This run uses the ASAP7 PDK with modified .lib files. The gates' delay, capacitance and power values were changed, so the results differ from those of the original ASAP7. The other PDK files (.lef, .gds, wire RC) are unchanged.

[src/rtl/combo_pkg.sv]
// Shared types and full-adder helpers for the bit-serial arithmetic cells.
package combo_pkg;

  typedef enum logic [1:0] {S_IDLE, S_RUN, S_DONE} sadd_state_t;

  function automatic logic fa_sum(input logic a, input logic b, input logic ci);
    return a ^ b ^ ci;
  endfunction

  function automatic logic fa_carry(input logic a, input logic b, input logic ci);
    return (a & b) | (a & ci) | (b & ci);
  endfunction

endpackage

[src/rtl/full_adder_bit.sv]
// Combinational single-bit full adder; the only arithmetic in serial_adder.
module full_adder_bit
  import combo_pkg::*;
(
  input  logic a_i,
  input  logic b_i,
  input  logic ci_i,
  output logic s_o,
  output logic co_o
);

  assign s_o  = fa_sum(a_i, b_i, ci_i);
  assign co_o = fa_carry(a_i, b_i, ci_i);

endmodule

[src/rtl/serial_adder.sv]
// Bit-serial adder, LSB first, one bit per clock with start/done handshake.
// Define SERIAL_ADDER_OVF_EN to add the registered signed-overflow output ovf.
module serial_adder
  import combo_pkg::*;
#(
  parameter int unsigned WIDTH = 8
) (
  input  logic             clk,
  input  logic             rst,
  input  logic             start_valid,
  output logic             start_ready,
  input  logic [WIDTH-1:0] a_in,
  input  logic [WIDTH-1:0] b_in,
  input  logic             cin,
  output logic [WIDTH-1:0] sum,
  output logic             cout,
  output logic             done,
  output logic             busy
`ifdef SERIAL_ADDER_OVF_EN
  ,
  output logic             ovf
`endif
);

  localparam int unsigned CNT_W = (WIDTH > 1) ? $clog2(WIDTH) : 1;
  localparam logic [CNT_W-1:0] CNT_LAST = CNT_W'(WIDTH - 1);

  sadd_state_t      state_q, state_d;
  logic [CNT_W-1:0] cnt_q, cnt_d;
  logic             carry_q, carry_d;
  logic [WIDTH-1:0] a_q, a_d, b_q, b_d, acc_q, acc_d;
  logic [WIDTH-1:0] sum_q, sum_d;
  logic             cout_q, cout_d;
  logic [WIDTH-1:0] acc_sh;
  logic             fa_s, fa_co;
`ifdef SERIAL_ADDER_OVF_EN
  logic             ovf_q, ovf_d;
`endif

  full_adder_bit u_fa (
    .a_i  (a_q[0]),
    .b_i  (b_q[0]),
    .ci_i (carry_q),
    .s_o  (fa_s),
    .co_o (fa_co)
  );

  // New bit enters at the MSB; after WIDTH shifts bit 0 holds the first result bit.
  assign acc_sh = WIDTH'({fa_s, acc_q} >> 1);

  always_comb begin
    state_d = state_q;
    cnt_d   = cnt_q;
    carry_d = carry_q;
    a_d     = a_q;
    b_d     = b_q;
    acc_d   = acc_q;
    sum_d   = sum_q;
    cout_d  = cout_q;
`ifdef SERIAL_ADDER_OVF_EN
    ovf_d   = ovf_q;
`endif
    case (state_q)
      S_IDLE: begin
        if (start_valid) begin
          a_d     = a_in;
          b_d     = b_in;
          carry_d = cin;
          cnt_d   = '0;
          state_d = S_RUN;
        end
      end
      S_RUN: begin
        carry_d = fa_co;
        a_d     = a_q >> 1;
        b_d     = b_q >> 1;
        acc_d   = acc_sh;
        if (cnt_q == CNT_LAST) begin
          sum_d   = acc_sh;
          cout_d  = fa_co;
`ifdef SERIAL_ADDER_OVF_EN
          ovf_d   = carry_q ^ fa_co;
`endif
          state_d = S_DONE;
        end else begin
          cnt_d = cnt_q + 1'b1;
        end
      end
      S_DONE:  state_d = S_IDLE;
      default: state_d = S_IDLE;
    endcase
  end

  always_ff @(posedge clk or posedge rst) begin
    if (rst) begin
      state_q <= S_IDLE;
      cnt_q   <= '0;
      carry_q <= 1'b0;
      sum_q   <= '0;
      cout_q  <= 1'b0;
    end else begin
      state_q <= state_d;
      cnt_q   <= cnt_d;
      carry_q <= carry_d;
      sum_q   <= sum_d;
      cout_q  <= cout_d;
    end
  end

  // Operand and partial-sum shift registers need no reset: only read in RUN.
  always_ff @(posedge clk) begin
    a_q   <= a_d;
    b_q   <= b_d;
    acc_q <= acc_d;
  end

`ifdef SERIAL_ADDER_OVF_EN
  always_ff @(posedge clk or posedge rst) begin
    if (rst) ovf_q <= 1'b0;
    else     ovf_q <= ovf_d;
  end

  assign ovf = ovf_q;
`endif

  assign start_ready = (state_q == S_IDLE);
  assign busy        = (state_q != S_IDLE);
  assign done        = (state_q == S_DONE);
  assign sum         = sum_q;
  assign cout        = cout_q;

endmodule
[config.mk]
export PLATFORM = asap7
export DESIGN_NAME = serial_adder
export DESIGN_NICKNAME = d
export VERILOG_FILES = /design/src/rtl/combo_pkg.sv /design/src/rtl/full_adder_bit.sv /design/src/rtl/serial_adder.sv
export SDC_FILE = /design/constraint.sdc
export NUM_CORES = 1
export LEC_CHECK = 0
export BUFFER_PORTS_ARGS = -buffer_cell BUFx3_ASAP7_75t_R
export CORE_MARGIN = 1
export CORE_UTILIZATION = 51
export CORNER = WC
export DETAILED_ROUTE_END_ITERATION = 7
export PLACE_DENSITY = 0.77
export SETUP_SLACK_MARGIN = 5.0
export SYNTH_ARGS = -nofsm -noshare
export SYNTH_HDL_FRONTEND = slang
export SYNTH_SLANG_ARGS = --single-unit
export WC_NLDM_LIB_FILES = /design/modified/asap7sc7p5t_AO_RVT_SS_nldm_211120.lib /design/modified/asap7sc7p5t_INVBUF_RVT_SS_nldm_220122.lib /design/modified/asap7sc7p5t_OA_RVT_SS_nldm_211120.lib /design/modified/asap7sc7p5t_SIMPLE_RVT_SS_nldm_211120.lib /design/modified/asap7sc7p5t_SEQ_RVT_SS_nldm_220123.lib
[constraint.sdc]
# times in ps, capacitances in fF
create_clock -name clk -period 190 [get_ports clk]
set_input_delay 9.5 -clock clk [delete_from_list [all_inputs] [get_ports clk]]
set_output_delay 9.5 -clock clk [all_outputs]
set_load 2 [all_outputs]
[asap7_excerpts/config.mk]
# Some lines of asap7/config.mk
# The design's config.mk overrides what is set with ?=.
export DONT_USE_CELLS          = *x1p*_ASAP7* *xp*_ASAP7*
export DONT_USE_CELLS          += SDF* ICG*
export PLACE_DENSITY ?= 0.60
export MIN_ROUTING_LAYER       ?= M2
export MIN_CLK_ROUTING_LAYER   ?= M4
export MAX_ROUTING_LAYER       ?= M7
[asap7_excerpts/tech.lef]
# Some lines of asap7/lef/asap7_tech_1x_201209.lef
LAYER M1
  TYPE ROUTING ;
  DIRECTION VERTICAL ;
  PITCH 0.036 ;
  WIDTH 0.018 ;
END M1
LAYER M2
  TYPE ROUTING ;
  DIRECTION HORIZONTAL ;
  WIDTH 0.018 ;
  PITCH 0.045 0.036 ;
END M2
LAYER M3
  TYPE ROUTING ;
  DIRECTION VERTICAL ;
  PITCH 0.036 ;
  WIDTH 0.018 ;
END M3
LAYER M4
  TYPE ROUTING ;
  DIRECTION HORIZONTAL ;
  PITCH 0.048 ;
  WIDTH 0.024 ;
END M4
LAYER M5
  TYPE ROUTING ;
  DIRECTION VERTICAL ;
  PITCH 0.048 ;
  WIDTH 0.024 ;
END M5
LAYER M6
  TYPE ROUTING ;
  DIRECTION HORIZONTAL ;
  PITCH 0.064 ;
  WIDTH 0.032 ;
END M6
LAYER M7
  TYPE ROUTING ;
  DIRECTION VERTICAL ;
  PITCH 0.064 ;
  WIDTH 0.032 ;
  TYPE ROUTING ;
  DIRECTION VERTICAL ;
END M7
# Some lines of asap7/lef/asap7sc7p5t_28_R_1x_220121a.lef
SITE asap7sc7p5t
  CLASS CORE ;
  SIZE 0.054 BY 0.270 ;
END asap7sc7p5t
[asap7_excerpts/setRC.tcl]
# Some lines of asap7/setRC.tcl
# Resistance in kohm and capacitance in fF, per um of wire. Final timing uses extracted values instead.
set_layer_rc -layer M2 -resistance 4.62311E-02 -capacitance 1.84542E-01
set_layer_rc -layer M3 -resistance 3.63251E-02 -capacitance 1.53955E-01
set_layer_rc -layer M4 -resistance 2.03083E-02 -capacitance 1.89434E-01
set_layer_rc -layer M5 -resistance 1.93005E-02 -capacitance 1.71593E-01
set_layer_rc -layer M6 -resistance 1.18619E-02 -capacitance 1.76146E-01
set_layer_rc -layer M7 -resistance 1.25311E-02 -capacitance 1.47030E-01
set_wire_rc -signal -resistance 3.23151E-02 -capacitance 1.73323E-01
set_wire_rc -clock -resistance 5.13971E-02 -capacitance 1.44549E-01
[asap7_excerpts/modified/cells.lib]
/* modified .lib: these are not the original PDK's values */
/* An excerpt, not the whole library; the values are the modified ones that the flow read. Cells:
   for some kinds of gate, the type with the most total area after synthesis. It also covers part of
   the worst setup path after layout. Some of that path's arcs have their delay table, with only the
   index points near the path's slews and loads. Where several tables fit an arc's edges, the
   slowest sets its delay; tables that set no delay on this path are left out. Further tables are
   examples, with their first few index points only. All files have the units and conditions of the
   first. Everything else is left out. */
/* /design/modified/asap7sc7p5t_AO_RVT_SS_nldm_211120.lib (modified) */
library (asap7sc7p5t_AO_RVT_SS_nldm_211120) {
  delay_model : table_lookup;
  capacitive_load_unit (1,ff);
  leakage_power_unit : "1pW";
  time_unit : "1ps";
  voltage_unit : "1V";
  nom_voltage : 0.63;
  lu_table_template (delay_template_7x7_x1) {
    variable_1 : input_net_transition;
    variable_2 : total_output_net_capacitance;
  }
  power_lut_template (power_template_7x7_x1) {
    variable_1 : input_transition_time;
    variable_2 : total_output_net_capacitance;
  }
  cell (AOI21x1_ASAP7_75t_R) {
    area : 0.11664;
    leakage_power () {
      value : 1121.44;
    }
    pin (Y) {
      direction : output;
      function : "(!A1 * !B) + (!A2 * !B)";
      timing () {
        related_pin : "B";
        timing_sense : negative_unate;
        timing_type : combinational;
        when : "(A1 * !A2)";
        cell_rise (delay_template_7x7_x1) {
          index_1 ("10, 20");
          index_2 ("0.36, 0.72");
          values ( \
            "10.9466, 12.8586", \
            "13.3118, 15.1938" \
          );
        }
      }
      internal_power () {
        related_pin : "B";
        when : "(!A1 * !A2)";
        rise_power (power_template_7x7_x1) {
          index_1 ("5, 10, 20");
          index_2 ("0.36, 0.72");
          values ( \
            "0.204665, 0.207171", \
            "0.201138, 0.202467", \
            "0.197067, 0.198376" \
          );
        }
      }
    }
    pin (A1) {
      direction : input;
      capacitance : 0.772088;
    }
    pin (A2) {
      direction : input;
      capacitance : 0.664014;
    }
    pin (B) {
      direction : input;
      capacitance : 0.799762;
    }
  }
}
/* /design/modified/asap7sc7p5t_INVBUF_RVT_SS_nldm_220122.lib (modified) */
library (asap7sc7p5t_INVBUF_RVT_SS_nldm_211120) {
  lu_table_template (delay_template_7x7_x1) {
    variable_1 : input_net_transition;
    variable_2 : total_output_net_capacitance;
  }
  cell (BUFx3_ASAP7_75t_R) {
    area : 0.08748;
    leakage_power () {
      value : 1527.58;
    }
    pin (Y) {
      direction : output;
      function : "A";
    }
    pin (A) {
      direction : input;
      capacitance : 0.458411;
    }
  }
  cell (BUFx6f_ASAP7_75t_R) {
    area : 0.1458;
    pin (Y) {
      direction : output;
      function : "A";
      timing () {
        related_pin : "A";
        timing_sense : positive_unate;
        timing_type : combinational;
        cell_rise (delay_template_7x7_x1) {
          index_1 ("10, 20, 40");
          index_2 ("2.88, 5.76, 11.52");
          values ( \
            "13.4612, 15.7726, 19.7713", \
            "15.6542, 17.9079, 21.9061", \
            "19.6076, 21.847, 25.9027" \
          );
        }
      }
    }
    pin (A) {
      direction : input;
      capacitance : 0.873007;
    }
  }
  cell (INVx1_ASAP7_75t_R) {
    area : 0.04374;
    leakage_power () {
      value : 650.585;
    }
    pin (Y) {
      direction : output;
      function : "!A";
    }
    pin (A) {
      direction : input;
      capacitance : 0.416712;
    }
  }
  cell (INVx6_ASAP7_75t_R) {
    area : 0.11664;
    pin (Y) {
      direction : output;
      function : "!A";
      timing () {
        related_pin : "A";
        timing_sense : negative_unate;
        timing_type : combinational;
        cell_fall (delay_template_7x7_x1) {
          index_1 ("5, 10");
          index_2 ("5.76, 11.52");
          values ( \
            "4.67169, 7.11521", \
            "5.60726, 8.08746" \
          );
        }
      }
    }
    pin (A) {
      direction : input;
      capacitance : 2.32698;
    }
  }
}
/* /design/modified/asap7sc7p5t_OA_RVT_SS_nldm_211120.lib (modified) */
library (asap7sc7p5t_OA_RVT_SS_nldm_211120) {
  lu_table_template (delay_template_7x7_x1) {
    variable_1 : input_net_transition;
    variable_2 : total_output_net_capacitance;
  }
  power_lut_template (power_template_7x7_x1) {
    variable_1 : input_transition_time;
    variable_2 : total_output_net_capacitance;
  }
  cell (OA211x2_ASAP7_75t_R) {
    area : 0.11664;
    leakage_power () {
      value : 2020.25;
    }
    pin (Y) {
      direction : output;
      function : "(A1 * B * C) + (A2 * B * C)";
      timing () {
        related_pin : "B";
        timing_sense : positive_unate;
        timing_type : combinational;
        when : "(A1 * A2 * C)";
        cell_fall (delay_template_7x7_x1) {
          index_1 ("5, 10, 20");
          index_2 ("1.44, 2.88");
          values ( \
            "28.4447, 31.797", \
            "29.3592, 32.7209", \
            "31.0886, 34.4489" \
          );
        }
      }
      internal_power () {
        related_pin : "C";
        when : "(!A1 * A2 * B)";
        rise_power (power_template_7x7_x1) {
          index_1 ("5, 10, 20");
          index_2 ("1.44, 2.88");
          values ( \
            "0.138436, 0.142064", \
            "0.137785, 0.141423", \
            "0.136639, 0.140566" \
          );
        }
      }
    }
    pin (A1) {
      direction : input;
      capacitance : 0.339388;
    }
    pin (A2) {
      direction : input;
      capacitance : 0.361052;
    }
    pin (B) {
      direction : input;
      capacitance : 0.273706;
    }
    pin (C) {
      direction : input;
      capacitance : 0.281367;
    }
  }
}
/* /design/modified/asap7sc7p5t_SIMPLE_RVT_SS_nldm_211120.lib (modified) */
library (asap7sc7p5t_SIMPLE_RVT_SS_nldm_211120) {
  lu_table_template (delay_template_7x7_x1) {
    variable_1 : input_net_transition;
    variable_2 : total_output_net_capacitance;
  }
  cell (AND3x1_ASAP7_75t_R) {
    area : 0.08748;
    leakage_power () {
      value : 1115.77;
    }
    pin (Y) {
      direction : output;
      function : "(A * B * C)";
      timing () {
        related_pin : "A";
        timing_sense : positive_unate;
        timing_type : combinational;
        cell_rise (delay_template_7x7_x1) {
          index_1 ("5, 10, 20");
          index_2 ("0.72, 1.44");
          values ( \
            "23.9486, 28.3052", \
            "24.8526, 29.1835", \
            "26.9248, 31.2684" \
          );
        }
      }
    }
    pin (A) {
      direction : input;
      capacitance : 0.504775;
    }
    pin (B) {
      direction : input;
      capacitance : 0.470242;
    }
    pin (C) {
      direction : input;
      capacitance : 0.469516;
    }
  }
  cell (FAx1_ASAP7_75t_R) {
    area : 0.20412;
    leakage_power () {
      value : 1781.92;
    }
    pin (CON) {
      direction : output;
      function : "(!A * !B) + (!A * !CI) + (!B * !CI)";
      timing () {
        related_pin : "A";
        timing_sense : negative_unate;
        timing_type : combinational;
        cell_rise (delay_template_7x7_x1) {
          index_1 ("5, 10, 20");
          index_2 ("0.72, 1.44");
          values ( \
            "25.251, 33.329", \
            "26.726, 34.8287", \
            "29.3314, 37.4629" \
          );
        }
      }
    }
    pin (SN) {
      direction : output;
      function : "(A * B * !CI) + (A * !B * CI) + (!A * B * CI) + (!A * !B * !CI)";
    }
    pin (A) {
      direction : input;
      capacitance : 1.32832;
    }
    pin (B) {
      direction : input;
      capacitance : 1.45342;
    }
    pin (CI) {
      direction : input;
      capacitance : 1.10292;
    }
  }
  cell (NAND2x1_ASAP7_75t_R) {
    area : 0.08748;
    leakage_power () {
      value : 826.119;
    }
    pin (Y) {
      direction : output;
      function : "(!A) + (!B)";
      timing () {
        related_pin : "A";
        timing_sense : negative_unate;
        timing_type : combinational;
        cell_rise (delay_template_7x7_x1) {
          index_1 ("5, 10, 20");
          index_2 ("0.72, 1.44, 2.88");
          values ( \
            "7.5481, 9.9415, 14.6274", \
            "8.3772, 10.7912, 15.4965", \
            "10.1611, 12.5604, 17.266" \
          );
        }
      }
    }
    pin (A) {
      direction : input;
      capacitance : 0.980393;
    }
    pin (B) {
      direction : input;
      capacitance : 0.979911;
    }
  }
  cell (NOR2x2_ASAP7_75t_R) {
    area : 0.1458;
    leakage_power () {
      value : 2082.9;
    }
    pin (Y) {
      direction : output;
      function : "(!A * !B)";
      timing () {
        related_pin : "A";
        timing_sense : negative_unate;
        timing_type : combinational;
        cell_rise (delay_template_7x7_x1) {
          index_1 ("5, 10, 20");
          index_2 ("1.44, 2.88");
          values ( \
            "10.3594, 13.864", \
            "11.5637, 15.0927", \
            "13.6437, 17.1955" \
          );
        }
      }
    }
    pin (A) {
      direction : input;
      capacitance : 1.66532;
    }
    pin (B) {
      direction : input;
      capacitance : 1.77304;
    }
  }
  cell (OR3x1_ASAP7_75t_R) {
    area : 0.08748;
    leakage_power () {
      value : 576.835;
    }
    pin (Y) {
      direction : output;
      function : "(A) + (B) + (C)";
      timing () {
        related_pin : "A";
        timing_sense : positive_unate;
        timing_type : combinational;
        cell_fall (delay_template_7x7_x1) {
          index_1 ("5, 10");
          index_2 ("0.72, 1.44, 2.88");
          values ( \
            "26.1808, 29.7601, 35.6332", \
            "26.6583, 30.2504, 36.1223" \
          );
        }
      }
    }
    pin (A) {
      direction : input;
      capacitance : 0.466802;
    }
    pin (B) {
      direction : input;
      capacitance : 0.434268;
    }
    pin (C) {
      direction : input;
      capacitance : 0.43471;
    }
  }
  cell (TIEHIx1_ASAP7_75t_R) {
    area : 0.04374;
    leakage_power () {
      value : 0.688397;
    }
    pin (H) {
      direction : output;
      function : "1";
    }
  }
}
/* /design/modified/asap7sc7p5t_SEQ_RVT_SS_nldm_220123.lib (modified) */
library (asap7sc7p5t_SEQ_RVT_SS_nldm_220123) {
  lu_table_template (delay_template_7x7) {
    variable_1 : input_net_transition;
    variable_2 : total_output_net_capacitance;
  }
  power_lut_template (passive_power_template_7x1) {
    variable_1 : input_transition_time;
  }
  cell (DFFASRHQNx1_ASAP7_75t_R) {
    area : 0.37908;
    pin (QN) {
      direction : output;
      function : "IQN";
      timing () {
        related_pin : "CLK";
        timing_sense : non_unate;
        timing_type : rising_edge;
        cell_rise (delay_template_7x7) {
          index_1 ("20, 40");
          index_2 ("0.72, 1.44");
          values ( \
            "60.7285, 66.8435", \
            "65.9354, 72.0349" \
          );
        }
      }
    }
    pin (CLK) {
      direction : input;
      capacitance : 0.433982;
    }
    pin (D) {
      direction : input;
      capacitance : 0.527811;
    }
    pin (RESETN) {
      direction : input;
      capacitance : 0.704025;
    }
    pin (SETN) {
      direction : input;
      capacitance : 1.02641;
    }
    ff (IQN,IQNN) {
      clear : "!SETN";
      clocked_on : "CLK";
      next_state : "!D";
      preset : "!RESETN";
    }
  }
  cell (DFFHQNx1_ASAP7_75t_R) {
    area : 0.2916;
    leakage_power () {
      value : 2833.42;
    }
    pin (QN) {
      direction : output;
      function : "IQN";
    }
    pin (CLK) {
      direction : input;
      capacitance : 0.446638;
      internal_power () {
        when : "(!D * !QN)";
        fall_power (passive_power_template_7x1) {
          index_1 ("5, 10");
          values ( \
            "0.528023, 0.525563" \
          );
        }
      }
    }
    pin (D) {
      direction : input;
      capacitance : 0.524726;
    }
    ff (IQN,IQNN) {
      clocked_on : "CLK";
      next_state : "!D";
    }
  }
}
The following results are with the modified .lib, not the original.
Yosys cells after proc, flatten, opt, wreduce, memory -nomap -nowiden
Index checks and enable logic that the tools add are counted.
{"block": "word_totals", "register_bits": 39, "inputBits": 20, "output_inout_bits": 12, "word_cells": 41}
{"block": "classes", "addsub": 1, "eq_ne": 6, "muxes": 12, "bitwise": 7, "reduce_logical": 7}
{"operator": "case mux 8 bit (2 select lines)", "n": 2}
{"operator": "two-way mux 8 bit", "n": 2}
{"operator": "two-way mux 3 bit", "n": 2}
{"operator": "!= test 2 bit, second input constant", "n": 3}
{"operator": "case mux 3 bit (2 select lines)", "n": 1}
{"operator": "AND reduction 2 bit", "n": 3}
{"operator": "two-way mux 2 bit", "n": 2}
{"operator": "case mux 2 bit (2 select lines)", "n": 1}
{"operator": "nonzero test 2 bit", "n": 2}
{"operator": "adder 3 x 1 -> 3 bit, second input constant", "n": 1}
{"operator": "bitwise AND 1 bit", "n": 3}
{"operator": "== test 3 bit, second input constant", "n": 1}
{"operator": "AND reduction 3 bit", "n": 1}
{"operator": "== test 2 x 1 -> 1 bit, second input constant", "n": 1}
{"operator": "== test 2 bit, second input constant", "n": 1}
{"operator": "zero test 2 bit", "n": 1}
{"operator": "OR 1 bit", "n": 2}
{"operator": "case mux 1 bit (2 select lines)", "n": 1}
{"operator": "bitwise XOR 1 bit", "n": 2}
{"operator": "two-way mux 1 bit", "n": 1}

Longest topological paths before layout
{"block": "logic_depth", "ltp_word": 4, "ltp_mapped": 6, "depth_no_buf": 5}

Cells and area by module
Synthesis repeated with hierarchy kept, for this count alone.
{"block": "hier_totals", "hier_cells": 201, "area_unflattened_um2": 27.235}
{"mod": "serial_adder", "n_inst": 1, "cells_each": 198, "area_each_um2": 26.886}
{"mod": "full_adder_bit", "n_inst": 1, "cells_each": 3, "area_each_um2": 0.350}

Worst setup path after synthesis
OpenSTA, ideal clock, no wires.
{"block": "synth_path", "kind": "flip-flop to flip-flop", "start": "reg state_q[0]", "end": "reg cout_q (netlist: cout)", "setup_ps": 23.8, "arrival_time_ps": 193.3, "required_ps": 166.2, "slack_ps": -27.2, "path_stages_with_launch": 7, "n_path_buf": 3, "period_less_slack_ps": 217.2, "path_cell_list": "DFFASRHQNx1 NOR2x2 AND3x1 BUFx6f BUFx6f OA21x2 BUFx3"}
{"block": "synth_via", "elab_chain_cells": 2}
{"element": "from (decl)", "line": "serial_adder.sv:28", "text": "sadd_state_t state_q, state_d;"}
{"element": "from (signal assigned)", "line": "serial_adder.sv:102", "text": "state_q <= state_d;"}
{"element": "== test 2 x 1 -> 1 bit", "line": "serial_adder.sv:63", "text": "case (state_q)"}
{"element": "AND reduction 2 bit (no line)"}
{"element": "to (signal assigned)", "line": "serial_adder.sv:106", "text": "cout_q <= cout_d;"}
{"element": "to (decl)", "line": "serial_adder.sv:33", "text": "logic cout_q, cout_d;"}
No other way between the ends.
A chain may end at the register's enable or synchronous reset.

Worst setup path after layout
{"block": "layout_path", "start": "reg state_q[1]", "end": "reg carry_q"}
{"block": "layout_via", "elab_chain_cells": 3, "word_cells_on_any_way": 6}
{"element": "== test 2 x 1 -> 1 bit or zero test 2 bit (tied branches)", "line": "serial_adder.sv:63"}
{"element": "nonzero test 2 bit (no line) or != test 2 bit (tied branches)"}
{"element": "AND reduction 2 bit (no line)"}
{"element": "to (signal assigned)", "line": "serial_adder.sv:104", "text": "carry_q <= carry_d;"}
{"element": "to (decl)", "line": "serial_adder.sv:30", "text": "logic carry_q, carry_d;"}
Several ways; a longest one is shown, not always the timed one.

Use of the excerpt's cells after synthesis
{"cell_type": "DFFHQNx1", "n": 23, "total_area_um2": 6.707}
{"cell_type": "DFFASRHQNx1", "n": 15, "total_area_um2": 5.686}
{"cell_type": "AOI21x1", "n": 23, "total_area_um2": 2.683}
{"cell_type": "OA211x2", "n": 15, "total_area_um2": 1.750}
{"cell_type": "INVx1", "n": 34, "total_area_um2": 1.487}
{"cell_type": "OR3x1", "n": 15, "total_area_um2": 1.312}
{"cell_type": "NAND2x1", "n": 12, "total_area_um2": 1.050}
{"cell_type": "BUFx3", "n": 11, "total_area_um2": 0.962}
{"cell_type": "BUFx6f", "n": 5, "total_area_um2": 0.729}
{"cell_type": "AND3x1", "n": 8, "total_area_um2": 0.700}
{"cell_type": "FAx1", "n": 1, "total_area_um2": 0.204}
{"cell_type": "NOR2x2", "n": 1, "total_area_um2": 0.146}
{"cell_type": "INVx6", "n": 1, "total_area_um2": 0.117}
{"cell_type": "TIEHIx1", "n": 1, "total_area_um2": 0.044}
{"cell_type": "other types (11)", "n": 35, "total_area_um2": 3.543}
{"cell_type": "total", "n": 200, "total_area_um2": 27.119}

Cell delays on the worst setup path of the routed design
With extracted wires. A load is pins plus wire; the timer also models wire resistance, so a delay can differ from the table's value at that load.
{"block": "layout_path_start", "kind": "flip-flop to flip-flop", "launch_clock_arrival_ps": 42.7}
{"cell_type": "DFFASRHQNx1", "pins": "CLK->QN", "edges": "rise->rise", "input_wire_delay_ps": 0.0, "input_slew_ps": 31.4, "fanout": 2, "load_cap_fF": 1.41, "cell_delay_ps": 69.5, "t_out_ps": 112.2}
{"cell_type": "BUFx6f", "pins": "A->Y", "edges": "rise->rise", "input_wire_delay_ps": 0.1, "input_slew_ps": 30.5, "fanout": 7, "load_cap_fF": 9.77, "cell_delay_ps": 22.3, "t_out_ps": 134.6}
{"cell_type": "BUFx6f", "pins": "A->Y", "edges": "rise->rise", "input_wire_delay_ps": 1.1, "input_slew_ps": 19.0, "fanout": 1, "load_cap_fF": 2.48, "cell_delay_ps": 15.0, "t_out_ps": 150.7}
{"cell_type": "INVx6", "pins": "A->Y", "edges": "rise->fall", "input_wire_delay_ps": 0.2, "input_slew_ps": 7.4, "fanout": 8, "load_cap_fF": 5.34, "cell_delay_ps": 4.7, "t_out_ps": 155.7}
{"cell_type": "OR3x1", "pins": "A->Y", "edges": "fall->fall", "input_wire_delay_ps": 0.2, "input_slew_ps": 6.3, "fanout": 1, "load_cap_fF": 0.46, "cell_delay_ps": 25.0, "t_out_ps": 180.8}
{"cell_type": "OA211x2", "pins": "B->Y", "edges": "fall->fall", "input_wire_delay_ps": 0.0, "input_slew_ps": 10.4, "fanout": 1, "load_cap_fF": 0.89, "cell_delay_ps": 28.1, "t_out_ps": 209.0}
{"cell_type": "AOI21x1", "pins": "B->Y", "edges": "fall->rise", "input_wire_delay_ps": 0.1, "input_slew_ps": 11.5, "fanout": 1, "load_cap_fF": 0.60, "cell_delay_ps": 12.6, "t_out_ps": 221.6}
{"block": "layout_capture", "arrival_time_ps": 221.7, "required_ps": 211.9, "slack_ps": -9.8}

The following results are with the modified .lib, not the original.
==> run metrics <==
status complete, but fails checks; failing checks negative setup slack; flops & latches, synth 38; crit end category flip-flop; Vert. Die Dim 9.292 um; Post-Syn Area 27.12 um^2; sequential fraction of the synthesis area 0.4570; Slowest cell on crit path DFFASRHQNx1; fin crit period 199.8 ps; clock power share 0.094; Cell Int Power 1.069 mW; share of cells above drive strength 1 0.4615; cell taking the most area after synthesis DFFHQNx1; Fmax achieved 5005 MHz; setup_tns -110.8 ps; DPL Wire Length 312.4 um; GRT overflow 0; drt pass-1 iters 2; Place WS -34.20 ps; Flop pwr share 0.314; Slew @ Worst Pin 104.4 ps; largest net degree at the start of global routing 16; Worst setup SP type flip-flop; synthesis-to-finish area growth 36.40%; H-tree levels 2; Leak 311.4 nW; Cells after Synth 200; total CTS buffers 5; CP Max Fanout 8; setup ws final -9.803 ps; kind of critical path reg2reg; clock latency at the later pin of the worst-skew pair 43 ps; RD Place Congestion 0.5116; CTS tree built; Die Span X 9.292 um; final hold slack 3.925 ps; Multi-input gate area 11.07 um^2; Buf/Inv on CP 3; Sinks on Clock Net 38; Pwr Total 1.472 mW; Clk Tree Root Cell BUFx2; setup repair after global routing missed its margin yes; full die area 86.34 um^2; Sw Share 0.2737; Reg area 12.39 um^2; Layout Skew 3.619 ps; vias in the first global route 1893; ANT cells 0; number of cell rows 26; register clock-pin slew on the reported worst setup and hold paths 32 ps; commonest non-fill, non-tap cell in the layout BUFx3; clock buffer depth 2; Buffers on Ports 31; r2r setup slk -10 ps; Req. time, crit path 212 ps; # fillers 237; Yosys top cell area share 0.2473; gr usage total 0.07777; routed wire length 538 um; final hold vios 0; Max Cap Viol 0; Core Area 50.80 um^2; Final #Nets 306; part of the cycle the worst path needs 1.052; Power Dens Cells 39800 nW/um^2; First DRT Iteration DRCs 43; Switch Pwr 403.0 uW; Ys Warns 1; WL/cell 1.592 um; setup violators final 30; Comb power frac 0.592; Rel. slew slack 0.6737; Avg Vias per Cell 5.953; # IOs 32; hold crit path type in2reg; placed cell count 294; Synth cell types 25; critical-path cell list BUFx6f > BUFx6f > INVx6 > OR3x1 > OA211x2 > AOI21x1; # DRC 0; CP arrival 222 ps; Final Non-Filler Cells 338; first-pass GRT wire length 853 um; via count 2012; crit-path most repeated cell BUFx6f; Final Max Tran Viols 0; Avg Cell Area, Syn 0.1356 um^2; crit-path leading delay family flip-flops; worst vdd ir 10640 uV; Area contributors post-synth DFFHQNx1 25%, DFFASRHQNx1 21%, AOI21x1 9.9%; Final ANT Viol Nets 0; CP peak stage delay 69 ps; most frequent cells in the layout 44 x BUFx3, 33 x INVx1, 26 x BUFx2, 23 x AOI21x1, 23 x DFFHQNx1; Initial Utilization 0.5339
power groups by stage:
stage	Sequential, mW	Combinational [mW]	Clock [mW]
after floorplan	0.469	0.589	0
after global placement	0.468	0.667	0
after detailed placement	0.469	0.674	0
after CTS	0.461	0.840	0.138
after global routing	0.467	0.903	0.144
final	0.462	0.872	0.138
final cells by class:
class,instances,share of cell area
multi-input cells,102,0.2992
tie cells,15,0.01774
flip-flops and latches,38,0.3350
inverters,36,0.04612
well taps,52,0.04099
clock inverters,1,0.001577
clock buffers,7,0.01931
repair buffers,86,0.2369
repair inverters,1,0.003153
Yosys cell counts, drive strengths merged:
master / number
NOR2: 2
AND3: 8
AO22: 4
BUF: 24
DFFASRHQN: 15
OAI21: 1
INV: 36
AND2: 4
OR3: 15
OA211: 15
AOI21: 23
AO21: 4
OA21: 10
AOI22: 1
DFFHQN: 23
AO32: 1
TIEHI: 1
FA: 1
NAND2: 12
repair_timing:
item                                    CTS  global route
cloned                                    4             0
endpoints found under the hold margin    31             3
setup buffers                             8             3
hold buffers                             18             3
pin swaps                                23             9
resized for setup                        29             4
endpoints found under the setup margin   30            37
metal layers:
metal	GRT usage	vias up	routed length, um
M1	-	797	-
M2	0.1690	1094	198
M3	0.1513	96	271
M4	0.02157	25	42
M5	0.03916	0	26
M6	0	0	0
M7	0	-	0
state kept, by name, summed over array words and instances, names as in the netlist:
name and count:
acc_q 7, state_q 2, b_q 8, sum 8
a_q 8, carry_q 1, cnt_q 3, cout 1
cells by family (layout without fill, tap and decap cells):
group / Yosys count / count (layout) / share of synthesized area
compound gates: 59 / 60 / 0.2473
fa+ha+maj: 1 / 1 / 0.007527
buf+inv: 60 / 131 / 0.1522
flops: 38 / 38 / 0.4570
other cells: 1 / 15 / 0.001613
simple gates: 41 / 41 / 0.1344
worst paths after layout:
kind / from / to / cells past startpoint
min in group asynchronous: rst / sum[0] / 4
worst min-delay path: b_in[7] / b_q[7] / 3
worst max register to register: state_q[1] / carry_q / 6
max in group asynchronous: rst / state_q[1] / 4
worst min register to register: a_q[6] / a_q[6] / 1
worst max-delay path: state_q[1] / carry_q / 6
metrics by stage:
stage	util	cell area, um^2
after CTS	0.7153	36.33
after global routing	0.7282	36.99
after floorplan	-	27.94
after detailed placement	0.6249	31.74
after global placement	0.6249	31.74
final	0.7282	36.99
worst register-to-register path: stages (launching register included):
cell,delay [ps]
DFFASRHQNx1,69
BUFx6f,22
BUFx6f,16
INVx6,5
OR3x1,25
OA211x2,28
AOI21x1,13
(Power assumes the default switching activity.)
